File: src/rtl/spi_master_ctrl_if.sv
// Request/response bus between a command requester and the SPI master controller.
// The requester side uses the master modport; the controller uses the slave modport.
interface spi_master_ctrl_if;
    logic       req_valid;
    logic       req_ready;
    logic [1:0] req_op;
    logic [7:0] req_data;
    logic       rsp_valid;
    logic [7:0] rsp_data;
    logic       err;
    logic       busy;

    modport master (
        output req_valid, req_op, req_data,
        input  req_ready, rsp_valid, rsp_data, err, busy
    );

    modport slave (
        input  req_valid, req_op, req_data,
        output req_ready, rsp_valid, rsp_data, err, busy
    );
endinterface

File: src/rtl/spi_master_ctrl.sv
// SPI master controller: turns one command per handshake into a framed SPI
// transfer (LEAD, 10-bit command/payload shift, optional turnaround and
// 8-bit read capture, then an SS_n-high gap). The SPI bit clock is clk itself.
module spi_master_ctrl #(
    parameter int unsigned TA  = 2,   // turnaround cycles before read capture (1..7)
    parameter int unsigned GAP = 1    // SS_n-high cycles after each frame (1..7)
) (
    input  logic               clk,
    input  logic               rst_n,
    spi_master_ctrl_if.slave   bus,
    output logic               SS_n,
    output logic               MOSI,
    input  logic               MISO
);

    localparam logic [2:0] ST_IDLE    = 3'd0;
    localparam logic [2:0] ST_LEAD    = 3'd1;
    localparam logic [2:0] ST_SHIFT   = 3'd2;
    localparam logic [2:0] ST_TURN    = 3'd3;
    localparam logic [2:0] ST_CAPTURE = 3'd4;
    localparam logic [2:0] ST_GAP     = 3'd5;

    localparam logic [1:0] OP_RD_ADDR = 2'b10;
    localparam logic [1:0] OP_RD_DATA = 2'b11;

    localparam logic [3:0] TA_LAST  = 4'(TA - 1);
    localparam logic [3:0] GAP_LAST = 4'(GAP - 1);

    logic [2:0] state_q,     state_d;
    logic [3:0] cnt_q,       cnt_d;
    logic [1:0] op_q,        op_d;
    logic [9:0] frame_q,     frame_d;
    logic [7:0] rx_q,        rx_d;
    logic       rd_pend_q,   rd_pend_d;
    logic       rsp_valid_q, rsp_valid_d;
    logic [7:0] rsp_data_q,  rsp_data_d;
    logic       err_q,       err_d;
    logic       ss_n_q,      ss_n_d;
    logic       mosi_q,      mosi_d;

    // Next-state, counter, shift and response logic for the frame sequencer.
    always_comb begin
        state_d     = state_q;
        cnt_d       = cnt_q + 4'd1;
        op_d        = op_q;
        frame_d     = frame_q;
        rx_d        = rx_q;
        rd_pend_d   = rd_pend_q;
        rsp_valid_d = 1'b0;
        rsp_data_d  = rsp_data_q;
        err_d       = 1'b0;

        case (state_q)
            ST_IDLE: begin
                cnt_d = 4'd0;
                if (bus.req_valid) begin
                    // A read-data with no address sent first has nothing to read.
                    if (bus.req_op == OP_RD_DATA && !rd_pend_q) begin
                        err_d = 1'b1;
                    end else begin
                        state_d = ST_LEAD;
                        op_d    = bus.req_op;
                        frame_d = {bus.req_op, (bus.req_op == OP_RD_DATA) ? 8'h00 : bus.req_data};
                    end
                end
            end
            ST_LEAD: begin
                cnt_d   = 4'd0;
                state_d = ST_SHIFT;
            end
            ST_SHIFT: begin
                frame_d = {frame_q[8:0], 1'b0};
                if (cnt_q == 4'd9) begin
                    cnt_d = 4'd0;
                    if (op_q == OP_RD_DATA) begin
                        state_d = ST_TURN;
                    end else begin
                        state_d     = ST_GAP;
                        rsp_valid_d = 1'b1;
                        rsp_data_d  = 8'h00;
                        if (op_q == OP_RD_ADDR) begin
                            rd_pend_d = 1'b1;
                        end
                    end
                end
            end
            ST_TURN: begin
                if (cnt_q == TA_LAST) begin
                    cnt_d   = 4'd0;
                    state_d = ST_CAPTURE;
                end
            end
            ST_CAPTURE: begin
                rx_d = {rx_q[6:0], MISO};
                if (cnt_q == 4'd7) begin
                    cnt_d       = 4'd0;
                    state_d     = ST_GAP;
                    rsp_valid_d = 1'b1;
                    rsp_data_d  = {rx_q[6:0], MISO};
                    rd_pend_d   = 1'b0;
                end
            end
            ST_GAP: begin
                if (cnt_q == GAP_LAST) begin
                    cnt_d   = 4'd0;
                    state_d = ST_IDLE;
                end
            end
            default: begin
                cnt_d   = 4'd0;
                state_d = ST_IDLE;
            end
        endcase

        // SPI pins are registered from the next state so they change cleanly on the edge.
        ss_n_d = !(state_d == ST_LEAD || state_d == ST_SHIFT ||
                   state_d == ST_TURN || state_d == ST_CAPTURE);
        mosi_d = (state_d == ST_SHIFT) ? frame_d[9] : 1'b0;
    end

    // State registers with synchronous active-low reset; reset aborts any frame.
    always_ff @(posedge clk) begin
        if (!rst_n) begin
            state_q     <= ST_IDLE;
            cnt_q       <= 4'd0;
            op_q        <= 2'b00;
            frame_q     <= 10'd0;
            rx_q        <= 8'h00;
            rd_pend_q   <= 1'b0;
            rsp_valid_q <= 1'b0;
            rsp_data_q  <= 8'h00;
            err_q       <= 1'b0;
            ss_n_q      <= 1'b1;
            mosi_q      <= 1'b0;
        end else begin
            state_q     <= state_d;
            cnt_q       <= cnt_d;
            op_q        <= op_d;
            frame_q     <= frame_d;
            rx_q        <= rx_d;
            rd_pend_q   <= rd_pend_d;
            rsp_valid_q <= rsp_valid_d;
            rsp_data_q  <= rsp_data_d;
            err_q       <= err_d;
            ss_n_q      <= ss_n_d;
            mosi_q      <= mosi_d;
        end
    end

    assign bus.req_ready = (state_q == ST_IDLE);
    assign bus.busy      = (state_q != ST_IDLE);
    assign bus.rsp_valid = rsp_valid_q;
    assign bus.rsp_data  = rsp_data_q;
    assign bus.err       = err_q;
    assign SS_n          = ss_n_q;
    assign MOSI          = mosi_q;

endmodule

File: src/flat_wrapper.sv
// flat-port wrapper written by rule: the top's interface ports become plain ports
module spi_master_ctrl_flat 
#(
    parameter int unsigned TA  = 2,                                                  
    parameter int unsigned GAP = 1                                               
)
  (clk, rst_n, SS_n, MOSI, MISO, bus_req_valid, bus_req_op, bus_req_data, bus_req_ready, bus_rsp_valid, bus_rsp_data, bus_err, bus_busy);
  spi_master_ctrl_if bus_i ();
  input  logic clk;
  input  logic rst_n;
  output logic SS_n;
  output logic MOSI;
  input  logic MISO;
  input wire logic [$bits(bus_i.req_valid)-1:0] bus_req_valid;
  input wire logic [$bits(bus_i.req_op)-1:0] bus_req_op;
  input wire logic [$bits(bus_i.req_data)-1:0] bus_req_data;
  output wire logic [$bits(bus_i.req_ready)-1:0] bus_req_ready;
  output wire logic [$bits(bus_i.rsp_valid)-1:0] bus_rsp_valid;
  output wire logic [$bits(bus_i.rsp_data)-1:0] bus_rsp_data;
  output wire logic [$bits(bus_i.err)-1:0] bus_err;
  output wire logic [$bits(bus_i.busy)-1:0] bus_busy;
  assign bus_i.req_valid = bus_req_valid;
  assign bus_i.req_op = bus_req_op;
  assign bus_i.req_data = bus_req_data;
  assign bus_req_ready = bus_i.req_ready;
  assign bus_rsp_valid = bus_i.rsp_valid;
  assign bus_rsp_data = bus_i.rsp_data;
  assign bus_err = bus_i.err;
  assign bus_busy = bus_i.busy;
  spi_master_ctrl #(.TA(TA), .GAP(GAP)) u_core (.clk(clk), .rst_n(rst_n), .bus(bus_i), .SS_n(SS_n), .MOSI(MOSI), .MISO(MISO));
endmodule
File: config.mk
export PLATFORM = asap7
export DESIGN_NAME = spi_master_ctrl_flat
export DESIGN_NICKNAME = d
export VERILOG_FILES = /design/src/rtl/spi_master_ctrl_if.sv /design/src/rtl/spi_master_ctrl.sv /design/src/flat_wrapper.sv
export SDC_FILE = /design/constraint.sdc
export NUM_CORES = 1
export LEC_CHECK = 0
export BUFFER_PORTS_ARGS = -buffer_cell BUFx4_ASAP7_75t_R
export CORE_ASPECT_RATIO = 0.8
export CORE_MARGIN = 2
export CORE_UTILIZATION = 40
export CORNER = BC
export DETAILED_ROUTE_END_ITERATION = 8
export RECOVER_POWER = 50
export SLEW_MARGIN = 20
export SYNTH_ARGS = -nofsm -noshare
export SYNTH_HDL_FRONTEND = slang
export SYNTH_SLANG_ARGS = --single-unit
export TNS_END_PERCENT = 1
File: constraint.sdc
# times in ps, capacitances in fF
create_clock -name clk -period 540 [get_ports clk]
set_clock_uncertainty 10 [all_clocks]
set_input_delay 27 -clock clk [delete_from_list [all_inputs] [get_ports clk]]
set_output_delay 27 -clock clk [all_outputs]
set_load 5 [all_outputs]
==> impl_metrics.json, run 1 <==
{
  "outcome": "finished, final reports clean",
  "hold_depth": 2,
  "slew_violations": 0,
  "routed_wl_um": 472,
  "drt_iter0_drc": 93,
  "startpoint_type": "register",
  "clockBufferDepth": 2,
  "slew_headroom": 0.554,
  "dp_hpwl_um": 342,
  "grt_usage": 0.0378,
  "cp_max_fo": 25,
  "power_density_nw_per_um2": 6800,
  "drive_gt1_frac": 0.351,
  "diodes": 0,
  "max_stage_delay_ps": 72,
  "synth.area.top_cells": "DFFHQNx1 (40%), AND3x1 (6.2%), INVx1 (5.6%)",
  "yosys_most_used_dff": "DFFHQNx1",
  "area_growth_pct": 13.0,
  "die-area_um2": 155,
  "placed_cells": 286,
  "fmax_mhz": 3800,
  "synth_top_area_cell": "DFFHQNx1",
  "cts.sinks": 39,
  "grt_pass1_wl_um": 752,
  "fin_tns_setup_ps": 0,
  "crit_type": "register to register",
  "clockPowerShare": 0.311,
  "endpoint_kind": "register",
  "async_flop_share": 0,
  "rsz0062_at_grt": "false",
  "finalNonFillerCells": 296,
  "fin_util": 0.471,
  "syn_inst": 217,
  "firstDrtPassIters": 4,
  "antenna_left": 0,
  "r2r_cells": 5,
  "num_rows": 27,
  "cts_setup_buffers": 0,
  "worstPathArrival_ps": 286,
  "synth_common_cells": "DFFHQNx1 (39), INVx1 (36), AND3x1 (20)",
  "die_y_um": 11.5,
  "cts_hold_buf": 2,
  "yosysWarnings": 1,
  "path_depth": 5,
  "nNetsFinal": 255,
  "numCtsBuffers": 5,
  "switching_share": 0.262,
  "irDropWorstVdd_uv": 2210,
  "grt_pass1_vias": 1587,
  "path_cells": "INVx1 -> AND3x1 -> AO21x2 -> AND3x1 -> OA21x2",
  "synth_seq_cells": 39,
  "htree_levels": 2,
  "yosysMostFrequentCell": "DFFHQNx1",
  "grt_max_degree": 34,
  "worst-path-buf-inv": 1,
  "hold_class": "input port to register",
  "period_needed_ps": 263,
  "setup_viol": 0,
  "worstPathRequired_ps": 563,
  "fillers": 353,
  "viasPerCell": 6.38,
  "die_x_um": 13.4,
  "clk_latency_ps": 40,
  "ios": 28,
  "cts.clk_slew.worst_paths_ps": 27,
  "post_cts_resized": 0,
  "power_leakage_nw": 20.1,
  "worst_slew_pin_slew_ps": 143,
  "avgSynthCellArea_um2": 0.131,
  "synth_top_area_frac": 0.401,
  "path_common_cell": "AND3x1",
  "synthesis.area_um2": 28.4,
  "portBuffers": 27,
  "fin_crit_sh": 0.487,
  "p_comb_frac": 0.149,
  "synth-seq-area-share": 0.401,
  "route.detailed.drc": 0,
  "total_power_mw": 0.218,
  "root_buffer": "BUFx2",
  "cts_tree": "done",
  "critPathSlowestCell": "AND3x1",
  "yosysUniqueCellTypes": 38,
  "gr-total-overflow": 0,
  "power_frac_seq": 0.539,
  "power.switching_mw": 0.0571,
  "critPathTopFamily": "simple AND/OR/NAND/NOR gates",
  "synth_fp_nets": 231,
  "maxCapViolCount": 0,
  "wl_per_cell_um": 1.59,
  "place_congestion": 0.522,
  "coreArea_um2": 68.1,
  "hold_violations": 0,
  "internal_power_mw": 0.161,
  "start_util": 0.416,
  "via_count": 1888
}
## final timing paths
kind | startpoint | end | slack, ps
setup / recovery | u_core.state_q[2] | u_core.bus.rsp_data[6] | 277
hold / removal | bus_req_op[0] | u_core.op_q[0] | 4
setup reg to reg | u_core.state_q[2] | u_core.bus.rsp_data[6] | 277
hold reg to reg | u_core.frame_q[4] | u_core.frame_q[4] | 35
## layer usage
metal / share of wire / routed length [um] / global-route usage / vias to the layer above
M7: 0 / 0 / 0 / -
M6: 0 / 0 / 0 / 0
M5: 0.051 / 24 / 0.0188 / 0
M4: 0.10 / 47 / 0.0182 / 30
M3: 0.40 / 187 / 0.0548 / 111
M2: 0.45 / 213 / 0.0960 / 963
M1: - / - / - / 784
## flip-flops by register name (all words and copies together) (netlist names)
register	cells
u_core.rx_q	7
u_core.bus.rsp_valid	1
u_core.op_q	2
u_core.rd_pend_q	1
u_core.bus.err	1
u_core.SS_n	1
u_core.cnt_q	4
u_core.state_q	3
u_core.frame_q	10
u_core.bus.rsp_data	8
u_core.MOSI	1
## cell families after synthesis
family	Yosys count	share of synthesized area
simple gates	80	0.281
buf+inv	50	0.111
compound gates	47	0.202
flops	39	0.401
xor+xnor	1	0.00566
## through the flow
step | hold slack, ps | setup slack (ps) | area [um^2]
floorplan | 17.9 | 337 | 28.4
global placement | 34.8 | 321 | 31.2
detailed placement | 34.5 | 320 | 31.2
CTS | 3.05 | 322 | 32.2
global route | 1.53 | 267 | 32.0
finish | 4.44 | 277 | 32.0
## power groups by stage
stage	sequential (mW)	combinational (mW)	clock, mW
final	0.117	0.0326	0.0678
after floorplan	0.121	0.0260	0
after CTS	0.118	0.0327	0.0693
after detailed placement	0.122	0.0323	0
after global routing	0.118	0.0342	0.0724
after global placement	0.122	0.0325	0
## cell usage in the layout, fill, tap and decap left out, types with 3 or more instances in the layout
cell type,synthesis,layout
AND2x2,11,11
AND3x1,20,21
AND4x1,3,3
AO221x1,6,6
BUFx2,5,7
BUFx4,0,27
DFFHQNx1,39,39
INVx1,36,37
NAND2x1,17,17
NOR2x1,12,12
OA211x2,13,13
OA21x2,12,12
## worst reg2reg max path, stage delays in order (launching register included)
cell and delay (ps):
DFFHQNx1 61, INVx1 18, AND3x1 72, AO21x2 54, AND3x1 26, OA21x2 16
## cell type report
type	count	area, um^2	area share
inverter	38	1.68	0.0523
clock inverter	1	0.0729	0.00227
tap	54	1.57	0.0491
timing repair buffer	29	2.90	0.0905
clock buffer	7	0.714	0.0223
multi-input combinational	128	13.7	0.429
sequential	39	11.4	0.355
Power figures use the tool's default switching activity.
==> inputs of run 2 (changes only) <==
==> constraint.sdc (replaced) <==
# times in ps, capacitances in fF
create_clock -name clk -period 240 [get_ports clk]
set_clock_uncertainty 10 [all_clocks]
set_input_delay 12 -clock clk [delete_from_list [all_inputs] [get_ports clk]]
set_output_delay 12 -clock clk [all_outputs]
set_load 5 [all_outputs]
==> run 2 against run 1 <==
Compared with the run above:
- via count is 3.8% higher
- sequential power rose by 130%
- die area is the same
- hold slack worse by 2.2 ps
==> impl_metrics.json, run 2 (synthesis gave the netlist of run 1 again) <==
{
  "clk_latency_ps": 39,
  "grt_usage": 0.0402,
  "root_buffer": "BUFx2",
  "wl_per_cell_um": 1.55,
  "drive_gt1_frac": 0.415,
  "start_util": 0.416,
  "num_rows": 27,
  "portBuffers": 27,
  "wl_m4_um": 39,
  "antenna_left": 0,
  "crit_type": "register to register",
  "fin_tns_setup_ps": 0,
  "die_x_um": 13.4,
  "power_density_nw_per_um2": 13700,
  "grt_pass1_wl_um": 816,
  "slew_violations": 0,
  "ios": 28,
  "path_cells": "OR3x2 -> NOR2x2 -> AO21x2 -> AND3x1 -> OA21x2 -> BUFx2",
  "route.detailed.drc": 0,
  "place_ws_ps": 26.7,
  "cp_max_fo": 17,
  "setup_viol": 0,
  "die_y_um": 11.5,
  "maxCapViolCount": 0,
  "post_cts_resized": 0,
  "power_leakage_nw": 21.2,
  "cts.clk_slew.worst_paths_ps": 26,
  "outcome": "finished, final reports clean",
  "clockBufferDepth": 2,
  "firstDrtPassIters": 4,
  "cts.sinks": 39,
  "gr-total-overflow": 0,
  "max_stage_delay_ps": 63,
  "startpoint_type": "register",
  "htree_levels": 2,
  "viasPerCell": 6.14,
  "via_count": 1959,
  "period_needed_ps": 224,
  "irDropWorstVdd_uv": 3340,
  "fin_crit_sh": 0.933,
  "place_congestion": 0.527,
  "fin_util": 0.495,
  "worstPathArrival_ps": 246,
  "numCtsBuffers": 5,
  "largest_reg_flops": 10,
  "hold_class": "input port to register",
  "rsz0062_at_grt": "false",
  "slew_headroom": 0.785,
  "fmax_mhz": 4470,
  "nNetsFinal": 279,
  "worst_slew_pin_slew_ps": 68.9,
  "die-area_um2": 155,
  "layout_commonest_cell": "DFFHQNx1",
  "top_register": "u_core.frame_q",
  "wl_m3_um": 201,
  "final_cell_mix": "DFFHQNx1 (39), INVx1 (36), BUFx2 (30)",
  "hold_violations": 0,
  "m2Wirelength_um": 229,
  "worstPathRequired_ps": 263,
  "diodes": 0,
  "drt_iter0_drc": 46,
  "routed_wl_um": 494,
  "grt_pass1_vias": 1815,
  "coreArea_um2": 68.1,
  "cts_tree": "done",
  "area_growth_pct": 18.8,
  "endpoint_kind": "register",
  "postLayoutSetupSlackWorst_ps": 16.1,
  "dp_hpwl_um": 355,
  "reg2reg_setup_slack_ps": 16,
  "total_power_mw": 0.463,
  "grt_max_degree": 34,
  "critPathSlowestCell": "DFFHQNx1"
}
[run 2: through the flow]
stage	cell area [um^2]	hold WS, ps	std cells
detailed placement	31.5	27.2	289
CTS	33.5	0.785	317
global placement	31.5	27.1	289
floorplan	28.4	2.87	217
global route	33.7	0.745	319
finish	33.7	2.21	319
[run 2: final cells by class]
| cell class | count | area (um^2) |
|---|---|---|
| clock buffers | 6 | 0.437 |
| clock inverters | 1 | 0.0729 |
| fillers | 363 | 34.4 |
| inverters | 38 | 1.69 |
| multi-input cells | 128 | 13.9 |
| flip-flops and latches | 39 | 11.4 |
| well taps | 54 | 1.57 |
| repair buffers | 53 | 4.68 |
[run 2: path summary, 6_finish.rpt]
check                                      from                endpoint  depth (start not counted)
worst min-delay path            bus_req_data[0]       u_core.frame_q[0]                          4
worst min register to register   u_core.rx_q[6]          u_core.rx_q[6]                          2
worst max register to register  u_core.cnt_q[0]  u_core.bus.rsp_data[0]                          6
worst max-delay path            u_core.cnt_q[0]  u_core.bus.rsp_data[0]                          6
[run 2: worst max-delay path, delay by kind of cell (launching register included)]
family | cells | cell delay [ps]
flip-flops | 1 | 63
AO/OA/AOI/OAI | 2 | 53
buffers and inverters | 1 | 12
AND/OR/NAND/NOR | 3 | 75
[run 2: repair_timing]
item / CTS / global route
setup buffers: 0 / 0
endpoints found under the hold margin: 22 / 3
hold buffers: 21 / 2
[run 2: per-layer routing]
metal	global-route usage	up-vias	part of all wire
M1	-	831	-
M2	0.0981	1020	0.46
M3	0.0641	85	0.41
M4	0.0179	23	0.079
M5	0.0183	0	0.049
M6	0	0	0
M7	0	-	0
[run 2: power by group]
part / total [mW] / switching (mW) / internal [mW]
Sequential: 0.265 / 0.00789 / 0.257
Clock: 0.115 / 0.0794 / 0.0358
Combinational: 0.0830 / 0.0394 / 0.0436
Total: 0.463 / 0.127 / 0.336
==> inputs of run 3 (changes only) <==
--- a/config.mk
+++ b/config.mk
@@ -6,11 +6,13 @@
 export NUM_CORES = 1
 export LEC_CHECK = 0
 export BUFFER_PORTS_ARGS = -buffer_cell BUFx4_ASAP7_75t_R
+export CELL_PAD_IN_SITES_DETAIL_PLACEMENT = 0
+export CELL_PAD_IN_SITES_GLOBAL_PLACEMENT = 1
 export CORE_ASPECT_RATIO = 0.8
-export CORE_MARGIN = 2
 export CORE_UTILIZATION = 40
 export CORNER = BC
 export DETAILED_ROUTE_END_ITERATION = 8
+export PLACE_DENSITY_LB_ADDON = 0.1
 export RECOVER_POWER = 50
 export SLEW_MARGIN = 20
 export SYNTH_ARGS = -nofsm -noshare
==> run 3 against run 2 <==
Compared with the run above:
- cell count shrank 0.63%
- routed wire length shrank 4.0%
- clock power grew 32%
- core utilization is essentially flat
- flip-flop and latch count is the same
- total power grew 7.8%
- count of clock-buffer cells in the layout is the same
- sequential share of layout area is essentially flat
- critical path depth is the same
- via count shrank 1.8%
- worst setup slack lost 3.2 ps
- non-clock buffer count shrank 3
- largest cell class unchanged
==> impl_metrics.json, run 3 (synthesis gave the netlist of run 1 again) <==
{
  "crit_end": "u_core.bus.rsp_data[0]",
  "power_frac_seq": 0.530,
  "setup_viol": 0,
  "total_power_mw": 0.499,
  "busiest_layer": "M2",
  "slew_headroom": 0.776,
  "startpoint": "u_core.cnt_q[0]",
  "fin_tns_setup_ps": 0,
  "internal_power_mw": 0.363,
  "slew_violations": 0,
  "grt_max_degree": 34,
  "power_density_nw_per_um2": 14800,
  "wl_m3_um": 199,
  "die_x_um": 11.4,
  "via_count": 1924,
  "period_needed_ps": 227,
  "crit_type": "register to register",
  "rsz0062_at_grt": "false",
  "start_util": 0.416,
  "largest_reg_flops": 10,
  "cts_tree": "done",
  "final_cell_mix": "DFFHQNx1 (39), INVx1 (36), BUFx2 (27), BUFx4 (27), AND3x1 (20)",
  "drt_iter0_drc": 66,
  "dp_hpwl_um": 327,
  "top_register": "u_core.frame_q",
  "startpoint_type": "register",
  "maxCapViolCount": 0,
  "clockPowerShare": 0.304,
  "cts.sinks": 39,
  "layout_commonest_cell": "DFFHQNx1",
  "postLayoutSetupSlackWorst_ps": 12.9,
  "die-area_um2": 109,
  "nNetsFinal": 276,
  "post_cts_resized": 0,
  "die_y_um": 9.53,
  "grt_pass1_wl_um": 792,
  "coreArea_um2": 68.1,
  "drive_gt1_frac": 0.407,
  "fin_util": 0.495,
  "power.switching_mw": 0.136,
  "place_ws_ps": 25.2,
  "cts_hold_buf": 21,
  "wl_per_cell_um": 1.50,
  "worst_slew_pin_slew_ps": 71.7,
  "firstDrtPassIters": 4,
  "grt_util_m2": 0.142,
  "area_growth_pct": 18.8,
  "r2r_cells": 6,
  "outcome": "finished, final reports clean",
  "irDropWorstVdd_uv": 3260,
  "fillers": 360,
  "route.detailed.drc": 0,
  "routed_wl_um": 474,
  "m2Wirelength_um": 226,
  "worstPathArrival_ps": 252,
  "fin_crit_sh": 0.946,
  "clk_latency_ps": 41,
  "timing.rr.end": "u_core.bus.rsp_data[0]",
  "antenna_left": 0,
  "ios": 28,
  "cts.clk_slew.worst_paths_ps": 28,
  "fmax_mhz": 4400,
  "cp_max_fo": 17,
  "wl_m4_um": 28,
  "grt_pass1_vias": 1828,
  "p_comb_frac": 0.165,
  "num_rows": 27,
  "hold_depth": 3,
  "numCtsBuffers": 5,
  "diodes": 0,
  "whs_ps": 2.71,
  "clockBufferDepth": 2,
  "worstPathRequired_ps": 265,
  "htree_levels": 2,
  "endpoint_kind": "register",
  "reg2reg_setup_slack_ps": 13,
  "grt_util_m3": 0.0948,
  "switching_share": 0.273,
  "gr-total-overflow": 0,
  "r2r-start": "u_core.cnt_q[0]",
  "hold_violations": 0,
  "place_congestion": 0.527,
  "portBuffers": 27,
  "gr-usage-m4": 0.0173,
  "root_buffer": "BUFx2",
  "cts_setup_buffers": 0,
  "power_leakage_nw": 21.2,
  "hold_class": "input port to register",
  "grt_usage": 0.0557,
  "viasPerCell": 6.07
}
## run 3: power groups by stage
stage                     clock network [mW]  logic (mW)  registers (mW)
after floorplan                            0      0.0585           0.272
after global placement                     0      0.0739           0.274
after detailed placement                   0      0.0736           0.274
after CTS                              0.154      0.0827           0.265
after global routing                   0.160      0.0868           0.266
final                                  0.152      0.0826           0.265
## run 3: worst min-delay path by stage
stage                        startpoint                end
after floorplan                   rst_n  u_core.frame_q[9]
after global placement    bus_req_op[1]     u_core.bus.err
after global routing               MISO     u_core.rx_q[0]
final                     bus_req_op[0]  u_core.frame_q[8]
after detailed placement  bus_req_op[1]     u_core.bus.err
after CTS                 bus_req_op[0]  u_core.frame_q[8]
## run 3: critical path: stages (launching register included)
cell,delay [ps]
DFFHQNx1,63
OR3x1,40
NOR2x2,14
AO21x2,39
AND3x1,22
OA21x2,15
BUFx2,13
## run 3: through the flow
stage                     area (um^2)  instances
final                            33.7        317
after global routing             33.7        317
after CTS                        33.7        317
after detailed placement         31.4        288
after global placement           31.4        288
after floorplan                  28.4        217
## run 3: cell type report
| class | count | area (um^2) | share of cell area |
|---|---|---|---|
| well taps | 54 | 1.57 | 0.0467 |
| clock buffers | 6 | 0.598 | 0.0177 |
| multi-input cells | 128 | 13.8 | 0.411 |
| inverters | 38 | 1.69 | 0.0502 |
| repair buffers | 50 | 4.45 | 0.132 |
| flip-flops and latches | 39 | 11.4 | 0.338 |
| clock inverters | 2 | 0.175 | 0.00519 |
## run 3: per-layer routing
metal	vias to the layer above	part of all wire
M7	-	0
M6	0	0
M5	0	0.038
M4	24	0.059
M3	75	0.42
M2	999	0.48
M1	826	-
